===== src/rtl/riscv_dift_tag_ex.sv =====
// EX-stage DIFT tag datapath: propagates multi-bit operand tags, registers the WB tag,
// and queues tag-check violations in a small exception FIFO drained by the controller.
module riscv_dift_tag_ex #(
    parameter int unsigned TAG_WIDTH = 4,
    parameter int unsigned EXC_DEPTH = 4
) (
    input  logic                 clk,
    input  logic                 rst_n,
    input  logic                 ex_valid_i,
    input  logic                 wb_ready_i,
    input  logic [1:0]           prop_mode_i,
    input  logic [TAG_WIDTH-1:0] tag_a_i,
    input  logic [TAG_WIDTH-1:0] tag_b_i,
    input  logic                 rf_we_i,
    input  logic [4:0]           rd_addr_i,
    input  logic                 set_tag_i,
    input  logic                 load_i,
    input  logic                 chk_s1_i,
    input  logic                 chk_s2_i,
    input  logic                 chk_d_i,
    input  logic [TAG_WIDTH-1:0] chk_mask_i,
    input  logic [31:0]          pc_i,
    output logic [TAG_WIDTH-1:0] res_tag_o,
    output logic [TAG_WIDTH-1:0] wb_tag_o,
    output logic                 wb_tag_we_o,
    output logic [4:0]           wb_tag_addr_o,
    output logic [TAG_WIDTH-1:0] ld_rs1_tag_o,
    output logic                 exc_valid_o,
    input  logic                 exc_ready_i,
    output logic [31:0]          exc_pc_o,
    output logic [2:0]           exc_src_o,
    output logic [TAG_WIDTH-1:0] exc_tag_o,
    output logic                 exc_ovf_o,
    input  logic                 exc_clr_i
);

    localparam int unsigned TW = TAG_WIDTH;
    localparam int unsigned PW = $clog2(EXC_DEPTH);
    localparam int unsigned CW = PW + 1;

    localparam logic [1:0] MODE_CLEAR = 2'b00;
    localparam logic [1:0] MODE_OR    = 2'b01;
    localparam logic [1:0] MODE_AND   = 2'b10;

    logic [TW-1:0] res_tag_c;
    logic          hit_s1_c, hit_s2_c, hit_d_c, hit_c;
    logic [2:0]    hit_src_c;
    logic [TW-1:0] hit_tag_c;

    logic [TW-1:0] wb_tag_q, wb_tag_d;
    logic          wb_we_q, wb_we_d;
    logic [4:0]    wb_addr_q, wb_addr_d;
    logic [TW-1:0] ld_tag_q, ld_tag_d;

    logic [31:0]   pc_mem_q  [EXC_DEPTH];
    logic [2:0]    src_mem_q [EXC_DEPTH];
    logic [TW-1:0] tag_mem_q [EXC_DEPTH];
    logic [PW-1:0] wr_ptr_q, wr_ptr_d, rd_ptr_q, rd_ptr_d;
    logic [CW-1:0] count_q, count_d;
    logic          ovf_q, ovf_d;
    logic          full_c, do_push_c, do_pop_c, drop_c;

    // Result tag: tag-set instructions override the propagation mode
    always_comb begin
        res_tag_c = '0;
        if (set_tag_i) begin
            res_tag_c = '1;
        end else begin
            case (prop_mode_i)
                MODE_CLEAR: res_tag_c = '0;
                MODE_OR:    res_tag_c = tag_a_i | tag_b_i;
                MODE_AND:   res_tag_c = tag_a_i & tag_b_i;
                default:    res_tag_c = tag_a_i;
            endcase
        end
    end

    assign res_tag_o = res_tag_c;

    assign hit_s1_c  = ex_valid_i & chk_s1_i & (|(tag_a_i & chk_mask_i));
    assign hit_s2_c  = ex_valid_i & chk_s2_i & (|(tag_b_i & chk_mask_i));
    assign hit_d_c   = ex_valid_i & chk_d_i  & (|(res_tag_c & chk_mask_i));
    assign hit_src_c = {hit_d_c, hit_s2_c, hit_s1_c};
    assign hit_c     = |hit_src_c;
    assign hit_tag_c = ({TW{hit_s1_c}} & tag_a_i   & chk_mask_i)
                     | ({TW{hit_s2_c}} & tag_b_i   & chk_mask_i)
                     | ({TW{hit_d_c}}  & res_tag_c & chk_mask_i);

    // WB pipeline register and last-load rs1 tag
    always_comb begin
        wb_tag_d  = wb_tag_q;
        wb_we_d   = wb_we_q;
        wb_addr_d = wb_addr_q;
        ld_tag_d  = ld_tag_q;
        if (ex_valid_i) begin
            wb_we_d = rf_we_i;
            if (rf_we_i) begin
                wb_tag_d  = res_tag_c;
                wb_addr_d = rd_addr_i;
            end
            if (load_i) begin
                ld_tag_d = tag_a_i;
            end
        end else if (wb_ready_i) begin
            wb_we_d = 1'b0;
        end
    end

    // A pop frees a slot in the same cycle, so a full FIFO still accepts a push alongside it
    always_comb begin
        full_c    = (count_q == CW'(EXC_DEPTH));
        do_pop_c  = exc_valid_o & exc_ready_i;
        do_push_c = hit_c & (~full_c | do_pop_c);
        drop_c    = hit_c & full_c & ~do_pop_c;
        wr_ptr_d  = do_push_c ? PW'(wr_ptr_q + 1'b1) : wr_ptr_q;
        rd_ptr_d  = do_pop_c  ? PW'(rd_ptr_q + 1'b1) : rd_ptr_q;
        count_d   = count_q;
        case ({do_push_c, do_pop_c})
            2'b10:   count_d = CW'(count_q + 1'b1);
            2'b01:   count_d = CW'(count_q - 1'b1);
            default: count_d = count_q;
        endcase
        ovf_d = ovf_q;
        if (drop_c) begin
            ovf_d = 1'b1;
        end else if (exc_clr_i) begin
            ovf_d = 1'b0;
        end
    end

    always_ff @(posedge clk or negedge rst_n) begin
        if (!rst_n) begin
            wb_tag_q  <= '0;
            wb_we_q   <= 1'b0;
            wb_addr_q <= '0;
            ld_tag_q  <= '0;
            wr_ptr_q  <= '0;
            rd_ptr_q  <= '0;
            count_q   <= '0;
            ovf_q     <= 1'b0;
        end else begin
            wb_tag_q  <= wb_tag_d;
            wb_we_q   <= wb_we_d;
            wb_addr_q <= wb_addr_d;
            ld_tag_q  <= ld_tag_d;
            wr_ptr_q  <= wr_ptr_d;
            rd_ptr_q  <= rd_ptr_d;
            count_q   <= count_d;
            ovf_q     <= ovf_d;
        end
    end

    // Entry storage needs no reset: the count gates every read
    always_ff @(posedge clk) begin
        if (do_push_c) begin
            pc_mem_q[wr_ptr_q]  <= pc_i;
            src_mem_q[wr_ptr_q] <= hit_src_c;
            tag_mem_q[wr_ptr_q] <= hit_tag_c;
        end
    end

    assign wb_tag_o      = wb_tag_q;
    assign wb_tag_we_o   = wb_we_q;
    assign wb_tag_addr_o = wb_addr_q;
    assign ld_rs1_tag_o  = ld_tag_q;
    assign exc_valid_o   = (count_q != '0);
    assign exc_pc_o      = pc_mem_q[rd_ptr_q];
    assign exc_src_o     = src_mem_q[rd_ptr_q];
    assign exc_tag_o     = tag_mem_q[rd_ptr_q];
    assign exc_ovf_o     = ovf_q;

endmodule

===== config.mk =====
export PLATFORM = asap7
export DESIGN_NAME = riscv_dift_tag_ex
export DESIGN_NICKNAME = d
export VERILOG_FILES = /design/src/rtl/riscv_dift_tag_ex.sv
export SDC_FILE = /design/constraint.sdc
export NUM_CORES = 1
export LEC_CHECK = 0
export ABC_AREA = 1
export BUFFER_PORTS_ARGS = -buffer_cell BUFx2_ASAP7_75t_R
export CAP_MARGIN = 20
export CORE_ASPECT_RATIO = 0.7
export CORE_MARGIN = 1
export CORE_UTILIZATION = 55
export CORNER = WC
export DETAILED_ROUTE_END_ITERATION = 16
export PLACE_DENSITY = 0.78
export SYNTH_ARGS = -nofsm -noshare
export SYNTH_HDL_FRONTEND = slang
export SYNTH_SLANG_ARGS = --single-unit
export TNS_END_PERCENT = 10

===== constraint.sdc =====
# times in ps, capacitances in fF
create_clock -name clk -period 1305 [get_ports clk]
set_input_delay 261 -clock clk [delete_from_list [all_inputs] [get_ports clk]]
set_output_delay 261 -clock clk [all_outputs]
set_load 10 [all_outputs]

==> results.py, run 1 <==
metrics = {
    "grt": {
        "grt_overflow_total": 0,
        "use_m2_pct": 23.3,
        "busiest_layer": "M2",
        "grt_usage_pct": 9.43,
        "use_m4_pct": 3.15,
        "grt_pass1_vias": 7423,
        "grtUsagem3_pct": 17.0,
        "grt_max_degree": 80,
        "grt_pass1_wl_um": 3510,
    },
    "detailed_routing": {
        "viasPerCell": 7.25,
        "drtPass1Iterations": 4,
        "num_vias": 8071,
        "wl_per_cell_um": 1.94,
        "ant_nets": 0,
        "drc": 0,
        "wl_um": 2160,
        "drtIter0Drc": 228,
    },
    "die": {
        "rows": 45,
        "die_height_um": 14.4,
        "die_area_um2": 283,
        "ios": 122,
        "dieWidth_um": 19.7,
        "start_util_pct": 56.2,
        "core_um2": 214,
    },
    "cts": {
        "cts_tree": "built",
        "clk_latency_ps": 124,
        "hold_buffers": 0,
        "ctsHtreeMaxLevel": 4,
        "cts_setup_buffers": 0,
        "cts_buffers": 17,
        "cts_buffer_depth": 2,
        "clkSinkCount": 178,
        "cts_resized": 0,
        "clockRootBuffer": "BUFx4",
        "clkTransAtPathRegs_ps": 26,
    },
    "min_path": {
        "hold_class": "reg -> reg",
        "hold_depth": 1,
    },
    "placement": {
        "dp.cells": 1082,
        "pre_cts_slack_ps": 431,
        "gp_congestion": 0.538,
        "hpwl_um": 1430,
        "io_buffers": 121,
    },
    "sta": {
        "worst_hold_slack_ps": 74.4,
        "timing.final.ws_setup_ps": 306,
        "drv_slew": 0,
        "finalSetupViolCount": 0,
        "period_share_pct": 76.5,
        "clock.fmax_ghz": 1.00,
        "slew_headroom_pct": 18.0,
        "clock_skew_ps": 8.73,
        "tightest_slew_ps": 262,
        "tns_ps": 0,
        "period_needed_ps": 999,
        "rsz0062_at_grt": "no",
        "finalHoldViolCount": 0,
    },
    "power_and_ir_drop": {
        "vdd_drop_max_uv": 1770,
        "power_density_mw_per_mm2": 5850,
        "p_total_mw": 0.775,
        "power_leakage_nw": 1400,
    },
    "worst_setup_path": {
        "crit_fanout": 79,
        "end_kind": "output pin",
        "cp.arrival_ps": 738,
        "rr_worst_depth": 8,
        "crit_type": "reg -> out",
        "cp.required_ps": 1044,
        "start_kind": "register",
    },
    "synth": {
        "ys_ff_latch": 178,
        "synth.avg_cell_area_um2": 0.133,
        "synth_area_um2": 120,
        "synth_cells": 901,
        "ys_types": 28,
        "yosys_warnings": 1,
        "yosysSeqAreaShare_pct": 44.8,
    },
    "job": {
        "cap_viol_max_count": 0,
    },
    "run_status": {
        "status": "completed",
    },
    "layout": {
        "final_common_cell": "AO21x1",
        "areaGrowthSynthToFinish_pct": 10.1,
        "layout_common_cells": "AO21x1 (250), DFFHQNx1 (156), NAND2x1 (130)",
        "stdcell_count": 1114,
        "layout-drive-gt1-share_pct": 18.4,
        "fin_nets": 1074,
        "antennaDiodeCount": 0,
    },
}
cell families (layout without fill, tap and decap cells):
logic type | count (synthesis) | in the layout | share of synthesized area, %
XOR/XNOR | 7 | 7 | 0.934
other | 1 | 22 | 0.0364
flip-flops | 178 | 178 | 44.8
AO/OA/AOI/OAI | 354 | 354 | 28.3
AND/OR/NAND/NOR | 260 | 260 | 19.5
buffers and inverters | 101 | 203 | 6.46
synthesized netlist by cell type (all sizes together):
cell type / n / area (um^2)
AO21: 250 / 21.9
DFFHQN: 156 / 45.5
NAND2: 133 / 11.8
NOR2: 95 / 8.43
OAI21: 86 / 10.0
BUF: 58 / 5.85
INV: 43 / 1.92
DFFASRHQN: 22 / 8.34
AND3: 16 / 1.40
AOI21: 10 / 1.17
AND2: 9 / 0.846
XOR2: 7 / 1.12
OA21: 4 / 0.408
NAND3: 3 / 0.481
OR3: 3 / 0.262
AOI22: 2 / 0.292
AO221: 1 / 0.146
NOR3: 1 / 0.160
OAI22: 1 / 0.146
TIEHI: 1 / 0.0437
critical path, cell delays in order, from the launching register on:
cell and delay, ps:
DFFASRHQNx1 83, BUFx5 104, INVx3 128, BUFx2 112, AO21x1 54, AO21x1 37
NAND2x1 17, BUFx2 59
layout make-up:
class	count	area, um^2
inverter	43	1.97
tap	90	2.62
multi-input combinational	621	58.6
clock inverter	10	0.919
fill	1196	81.5
clock buffer	22	3.98
timing repair buffer	128	9.54
tie	22	0.962
sequential	178	53.8
power breakdown:
group / internal, mW / switching [mW]
Sequential: 0.235 / 0.0421
Clock: 0.0518 / 0.0477
Combinational: 0.149 / 0.247
sequential cells by signal, indices dropped and copies added, names as in the netlist:
register	flops
pc_mem_q	128
tag_mem_q	16
src_mem_q	12
wb_tag_addr_o	5
ld_rs1_tag_o	4
wb_tag_o	4
count_q	3
rd_ptr_q	2
wr_ptr_q	2
exc_ovf_o	1
wb_tag_we_o	1
final timing paths:
kind | slack [ps] | end | start
min reg2reg | 74 | pc_mem_q[1][10] | pc_mem_q[1][10]
max reg2reg | 678 | pc_mem_q[3][26] | count_q[0]
min | 74 | pc_mem_q[1][10] | pc_mem_q[1][10]
max in group asynchronous | 1099 | rd_ptr_q[0] | rst_n
max | 306 | exc_pc_o[27] | rd_ptr_q[1]
min in group asynchronous | 156 | ld_rs1_tag_o[3] | rst_n
metal layers:
layer / part of all wire, % / wire [um]
M2: 42 / 903
M3: 45 / 963
M4: 9.9 / 215
M5: 3.7 / 80
M6: 0 / 0
M7: 0 / 0
stage by stage:
step	utilization, %	instance area (um^2)
4_1_cts	61.9	132
3_5_place_dp	59.6	127
3_3_place_gp	59.6	127
2_1_floorplan	-	121
6_report	61.9	132
5_1_grt	61.9	132
Note: power is estimated with default switching activity, not from simulation.
==> run 2: changes to the inputs <==
--- a/config.mk
+++ b/config.mk
@@ -5,12 +5,12 @@
 export SDC_FILE = /design/constraint.sdc
 export NUM_CORES = 1
 export LEC_CHECK = 0
-export ABC_AREA = 1
+export ABC_AREA = 0
 export BUFFER_PORTS_ARGS = -buffer_cell BUFx2_ASAP7_75t_R
 export CAP_MARGIN = 20
 export CORE_ASPECT_RATIO = 0.7
 export CORE_MARGIN = 1
-export CORE_UTILIZATION = 55
+export CORE_UTILIZATION = 53
 export CORNER = WC
 export DETAILED_ROUTE_END_ITERATION = 16
 export PLACE_DENSITY = 0.78
==> constraint.sdc (replaced) <==
# times in ps, capacitances in fF
create_clock -name clk -period 830 [get_ports clk]
set_input_delay 166 -clock clk [delete_from_list [all_inputs] [get_ports clk]]
set_output_delay 166 -clock clk [all_outputs]
set_load 10 [all_outputs]
==> results.py, run 2 <==
metrics = {
    "layout": {
        "final_common_cell": "AO21x1",
        "largest_reg_flops": 128,
        "areaGrowthSynthToFinish_pct": 8.28,
        "antennaDiodeCount": 0,
        "fin_nets": 1212,
        "layout-drive-gt1-share_pct": 21.0,
        "layout_common_cells": "AO21x1 (223), INVx1 (167), AND4x1 (156), DFFHQNx1 (156), BUFx2 (131)",
        "regMostFlops": "pc_mem_q",
        "largestRegisters": "pc_mem_q x128, tag_mem_q x16, src_mem_q x12",
    },
    "sta": {
        "clock.fmax_ghz": 1.35,
        "period_needed_ps": 740,
        "rsz0062_at_grt": "no",
        "finalSetupViolCount": 0,
        "tns_ps": 0,
        "clock_skew_ps": 7.52,
        "drv_slew": 0,
        "period_share_pct": 89.1,
        "tightest_slew_ps": 307,
        "finalHoldViolCount": 0,
        "slew_headroom_pct": 3.99,
    },
    "worst_setup_path": {
        "start_kind": "register",
        "path_cells": "BUFx6f, NOR2x1, AO21x1, AO21x1, BUFx2",
        "crit_fanout": 108,
        "crit_path_top_delay_cell": "BUFx6f",
        "end_kind": "output pin",
        "crit_type": "reg -> out",
        "r2r_end": "pc_mem_q[0][8]",
        "crit_start": "rd_ptr_q[0]",
        "ff2ff_setup_slack_ps": 254,
        "slowest_delay_ps": 99,
        "rr_worst_depth": 7,
        "critPathTopFamily": "buffers and inverters",
        "critPathBufInv": 2,
        "path_depth": 5,
        "cp.required_ps": 664,
        "reg2reg_from": "count_q[1]",
        "crit_top_cell": "AO21x1",
        "cp.arrival_ps": 574,
    },
    "cts": {
        "cts_buffers": 17,
        "clk_latency_ps": 127,
        "cts_resized": 0,
        "hold_buffers": 0,
        "ctsHtreeMaxLevel": 4,
        "cts_buffer_depth": 2,
        "clkSinkCount": 178,
        "cts_setup_buffers": 0,
        "clockRootBuffer": "BUFx4",
        "clkTransAtPathRegs_ps": 25,
        "cts_tree": "built",
    },
    "synth": {
        "ys_ff_latch": 178,
        "ys_types": 32,
        "yosys.area_share.simple_pct": 21.7,
        "synth.avg_cell_area_um2": 0.122,
        "synth_area_um2": 131,
        "synth_top_area_cell": "DFFHQNx1",
        "async_flop_share_pct": 12.4,
        "synth_compound_area_share_pct": 24.4,
        "synth.area.top_cells": "DFFHQNx1 (35%), AO21x1 (15%), AND4x1 (12%)",
        "yosys_warnings": 1,
        "synth_common_cells": "AO21x1 (223), INVx1 (168), AND4x1 (156), DFFHQNx1 (156), BUFx2 (92)",
        "synth_most_common_cell": "AO21x1",
        "synth_fa_ha_area_share_pct": 0,
        "synth_cells": 1073,
        "synth_comb_area_leader": "compound AO/OA/AOI/OAI gates",
        "synth_xor_area_share_pct": 0.491,
        "yosysSeqAreaShare_pct": 41.2,
        "synth_top_area_share_pct": 34.8,
        "synth_ff_type": "DFFHQNx1",
    },
    "min_path": {
        "hold_depth": 2,
        "hold_class": "in -> reg",
        "min_to": "exc_ovf_o",
        "hold_start": "exc_clr_i",
    },
    "placement": {
        "io_buffers": 121,
        "hpwl_um": 1680,
        "gp_congestion": 0.571,
    },
    "power_and_ir_drop": {
        "power_density_mw_per_mm2": 8610,
        "power_leakage_nw": 1520,
        "p_total_mw": 1.22,
        "vdd_drop_max_uv": 2450,
    },
    "detailed_routing": {
        "ant_nets": 0,
        "wl_um": 2750,
        "drtPass1Iterations": 4,
        "drtIter0Drc": 304,
        "viasPerCell": 7.83,
        "drc": 0,
        "num_vias": 9856,
        "wl_per_cell_um": 2.18,
    },
    "grt": {
        "grt_usage_pct": 10.5,
        "grt_overflow_total": 0,
        "grt_pass1_vias": 8847,
        "grt_max_degree": 109,
        "grt_pass1_wl_um": 4300,
    },
    "job": {
        "cap_viol_max_count": 0,
    },
    "die": {
        "die_height_um": 15.1,
        "start_util_pct": 53.8,
        "rows": 48,
        "core_um2": 243,
        "dieWidth_um": 20.8,
        "die_area_um2": 314,
        "ios": 122,
    },
    "run_status": {
        "status": "completed",
    },
}
-- run 2: changes by cell type after synthesis, sizes merged, moves of 5 or more --
cell,before,now
AO22,0,5
OAI21,86,3
XOR2,7,1
OA211,0,41
AOI21,10,29
AND2,9,15
AO21,250,223
BUF,58,102
AND4,0,156
INV,43,168
NAND2,133,52
NOR2,95,43
-- run 2: power breakdown --
group          switching [mW]  internal, mW  leakage [nW]
combinational           0.392         0.241           892
clock                  0.0765        0.0926           106
sequential             0.0505         0.364           522
total                   0.519         0.697          1520
-- run 2: area by class of cell --
cell class,instances,area [um^2]
inverter,168,7.36
tie,22,0.962
clock buffer,23,4.52
timing repair buffer,138,10.3
clock inverter,9,0.816
tap,96,2.80
fill,1289,101
sequential,178,53.8
multi-input combinational,624,60.9
-- run 2: worst register-to-register path: cells and delay by family (launching register included) --
| kind | cells | stage delay [ps] |
|---|---|---|
| compound gates | 1 | 57 |
| buf+inv | 3 | 171 |
| flops | 1 | 122 |
| simple gates | 3 | 216 |
-- run 2: kinds of logic after synthesis --
logic type      Yosys count
compound gates          324
xor+xnor                  4
buf+inv                 270
flops                   178
other cells               1
simple gates            296
-- run 2: how the worst max path moves through the flow --
stage,end,slack [ps]
detailed placement,pc_mem_q[1][20],142
CTS,exc_pc_o[1],111
global placement,pc_mem_q[3][17],147
global route,exc_pc_o[6],77
floorplan,src_mem_q[3][0],267
finish,exc_pc_o[5],90
-- run 2: metal layers --
| metal | vias to the layer above | routed length (um) | global-route usage (%) | part of all wire [%] |
|---|---|---|---|---|
| M7 | - | 0 | 0 | 0 |
| M6 | 0 | 0 | 0 | 0 |
| M5 | 0 | 72 | 2.39 | 2.6 |
| M4 | 102 | 322 | 3.46 | 12 |
| M3 | 676 | 1270 | 19.3 | 46 |
| M2 | 5251 | 1090 | 26.2 | 40 |
| M1 | 3827 | - | - | - |
-- run 2: through the flow --
step	instances	worst slack (ps)	area, um^2	util (%)	hold WS, ps
floorplan	1094	267	132	-	75.9
global placement	1226	147	136	56.1	77.7
detailed placement	1226	142	136	56.1	78.5
CTS	1258	111	142	58.3	46.1
global route	1258	77.1	142	58.3	43.9
finish	1258	90.1	142	58.3	48.8
==> run 3: changes to the inputs <==
--- a/config.mk
+++ b/config.mk
@@ -8,12 +8,15 @@
 export ABC_AREA = 0
 export BUFFER_PORTS_ARGS = -buffer_cell BUFx2_ASAP7_75t_R
 export CAP_MARGIN = 20
+export CELL_PAD_IN_SITES_DETAIL_PLACEMENT = 1
+export CELL_PAD_IN_SITES_GLOBAL_PLACEMENT = 2
 export CORE_ASPECT_RATIO = 0.7
 export CORE_MARGIN = 1
-export CORE_UTILIZATION = 53
+export CORE_UTILIZATION = 34
 export CORNER = WC
 export DETAILED_ROUTE_END_ITERATION = 16
-export PLACE_DENSITY = 0.78
+export PLACE_DENSITY_LB_ADDON = 0.1
+export SKIP_LAST_GASP = 1
 export SYNTH_ARGS = -nofsm -noshare
 export SYNTH_HDL_FRONTEND = slang
 export SYNTH_SLANG_ARGS = --single-unit
==> results.py, run 3 (synthesized netlist as in run 2, its figures left out) <==
metrics = {
    "grt": {
        "busiest_layer": "M2",
        "use_m4_pct": 2.59,
        "grt_max_degree": 120,
        "grt_pass1_vias": 9242,
        "grt_pass1_wl_um": 5180,
        "grt_overflow_total": 0,
        "use_m2_pct": 22.9,
        "grt_usage_pct": 8.82,
        "grtUsagem3_pct": 15.7,
    },
    "power_and_ir_drop": {
        "power_leakage_nw": 1580,
        "vdd_drop_max_uv": 2520,
        "power_density_mw_per_mm2": 8830,
    },
    "layout": {
        "regMostFlops": "pc_mem_q",
        "fin_nets": 1217,
        "multi_input_area_um2": 60.9,
        "largestRegisters": "pc_mem_q x128, tag_mem_q x16, src_mem_q x12",
        "largest_reg_flops": 128,
        "regArea_um2": 53.8,
        "stdcell_count": 1287,
        "areaGrowthSynthToFinish_pct": 10.8,
        "fill_cells": 2283,
        "layout-drive-gt1-share_pct": 21.3,
        "layout_common_cells": "AO21x1 (223), INVx1 (167), AND4x1 (156), DFFHQNx1 (156), BUFx2 (131)",
        "final_common_cell": "AO21x1",
        "antennaDiodeCount": 0,
    },
    "sta": {
        "period_needed_ps": 698,
        "finalSetupViolCount": 0,
        "clock.fmax_ghz": 1.43,
        "tightest_slew_ps": 254,
        "slew_headroom_pct": 20.7,
        "clock_skew_ps": 8.74,
        "finalHoldViolCount": 0,
        "rsz0062_at_grt": "no",
        "tns_ps": 0,
        "drv_slew": 0,
        "period_share_pct": 84.1,
    },
    "cts": {
        "clk_latency_ps": 115,
        "cts_resized": 0,
        "ctsHtreeMaxLevel": 4,
        "clkTransAtPathRegs_ps": 21,
        "cts_buffers": 17,
        "cts_setup_buffers": 0,
        "cts_buffer_depth": 2,
        "clkSinkCount": 178,
        "hold_buffers": 0,
        "clockRootBuffer": "BUFx8",
        "cts_tree": "built",
    },
    "die": {
        "ios": 122,
        "dieWidth_um": 25.4,
        "core_um2": 379,
        "start_util_pct": 34.5,
        "die_height_um": 18.4,
        "die_area_um2": 468,
        "rows": 60,
    },
    "worst_setup_path": {
        "cp.arrival_ps": 532,
        "cp.required_ps": 664,
        "start_kind": "register",
        "crit_type": "reg -> out",
        "end_kind": "output pin",
        "crit_fanout": 74,
    },
    "detailed_routing": {
        "viasPerCell": 7.55,
        "wl_per_cell_um": 2.62,
        "ant_nets": 0,
        "wl_um": 3370,
        "drtPass1Iterations": 4,
        "num_vias": 9723,
        "drtIter0Drc": 244,
        "drc": 0,
    },
    "placement": {
        "gp_congestion": 0.541,
        "hpwl_um": 2040,
        "io_buffers": 121,
        "dp.cells": 1255,
    },
    "min_path": {
        "hold_class": "in -> reg",
    },
    "job": {
        "cap_viol_max_count": 0,
    },
    "run_status": {
        "status": "completed",
    },
}
==> run 3: report_power, final <==
group	total [mW]	internal [mW]	switching (mW)
clock	0.220	0.132	0.0876
combinational	0.642	0.241	0.400
sequential	0.416	0.365	0.0505
==> run 3: layout make-up <==
| cell class | count | area share [%] |
|---|---|---|
| Sequential cell | 178 | 37.2 |
| Clock inverter | 9 | 0.574 |
| Tap cell | 120 | 2.42 |
| Timing Repair Buffer | 143 | 7.59 |
| Multi-Input combinational cell | 624 | 42.1 |
| Clock buffer | 23 | 4.40 |
| Tie cell | 22 | 0.665 |
| Inverter | 168 | 5.09 |
==> run 3: final timing paths <==
kind	from	to	slack, ps	depth (start not counted)
max reg2reg	count_q[1]	pc_mem_q[3][6]	313	7
max	rd_ptr_q[0]	exc_pc_o[7]	132	5
min	exc_clr_i	exc_ovf_o	60	2
min reg2reg	tag_mem_q[3][3]	tag_mem_q[3][3]	78	1
max in group asynchronous	rst_n	rd_ptr_q[1]	707	1
min in group asynchronous	rst_n	wb_tag_o[2]	71	1
==> run 3: worst max-delay path: stages (launching register included) <==
cell and delay (ps):
DFFASRHQNx1 111, BUFx6f 94, NAND2x1 26, OA211x2 59, AO21x1 39, BUFx2 57
==> run 3: per-stage QoR <==
| step | setup slack (ps) | hold slack, ps | util [%] | instance area [um^2] | power [mW] |
|---|---|---|---|---|---|
| 2_1_floorplan | 267 | 75.9 | - | 132 | 0.971 |
| 3_3_place_gp | 143 | 78.0 | 36.3 | 138 | 1.07 |
| 3_5_place_dp | 140 | 78.8 | 36.3 | 138 | 1.07 |
| 4_1_cts | 133 | 59.0 | 38.2 | 145 | 1.29 |
| 5_1_grt | 111 | 56.3 | 38.2 | 145 | 1.33 |
| 6_report | 132 | 60.4 | 38.2 | 145 | 1.28 |
==> run 3: per-layer routing <==
layer	part of all wire, %	routed length (um)
M7	0	0
M6	0	0
M5	3.1	104
M4	5.5	186
M3	43	1450
M2	48	1630
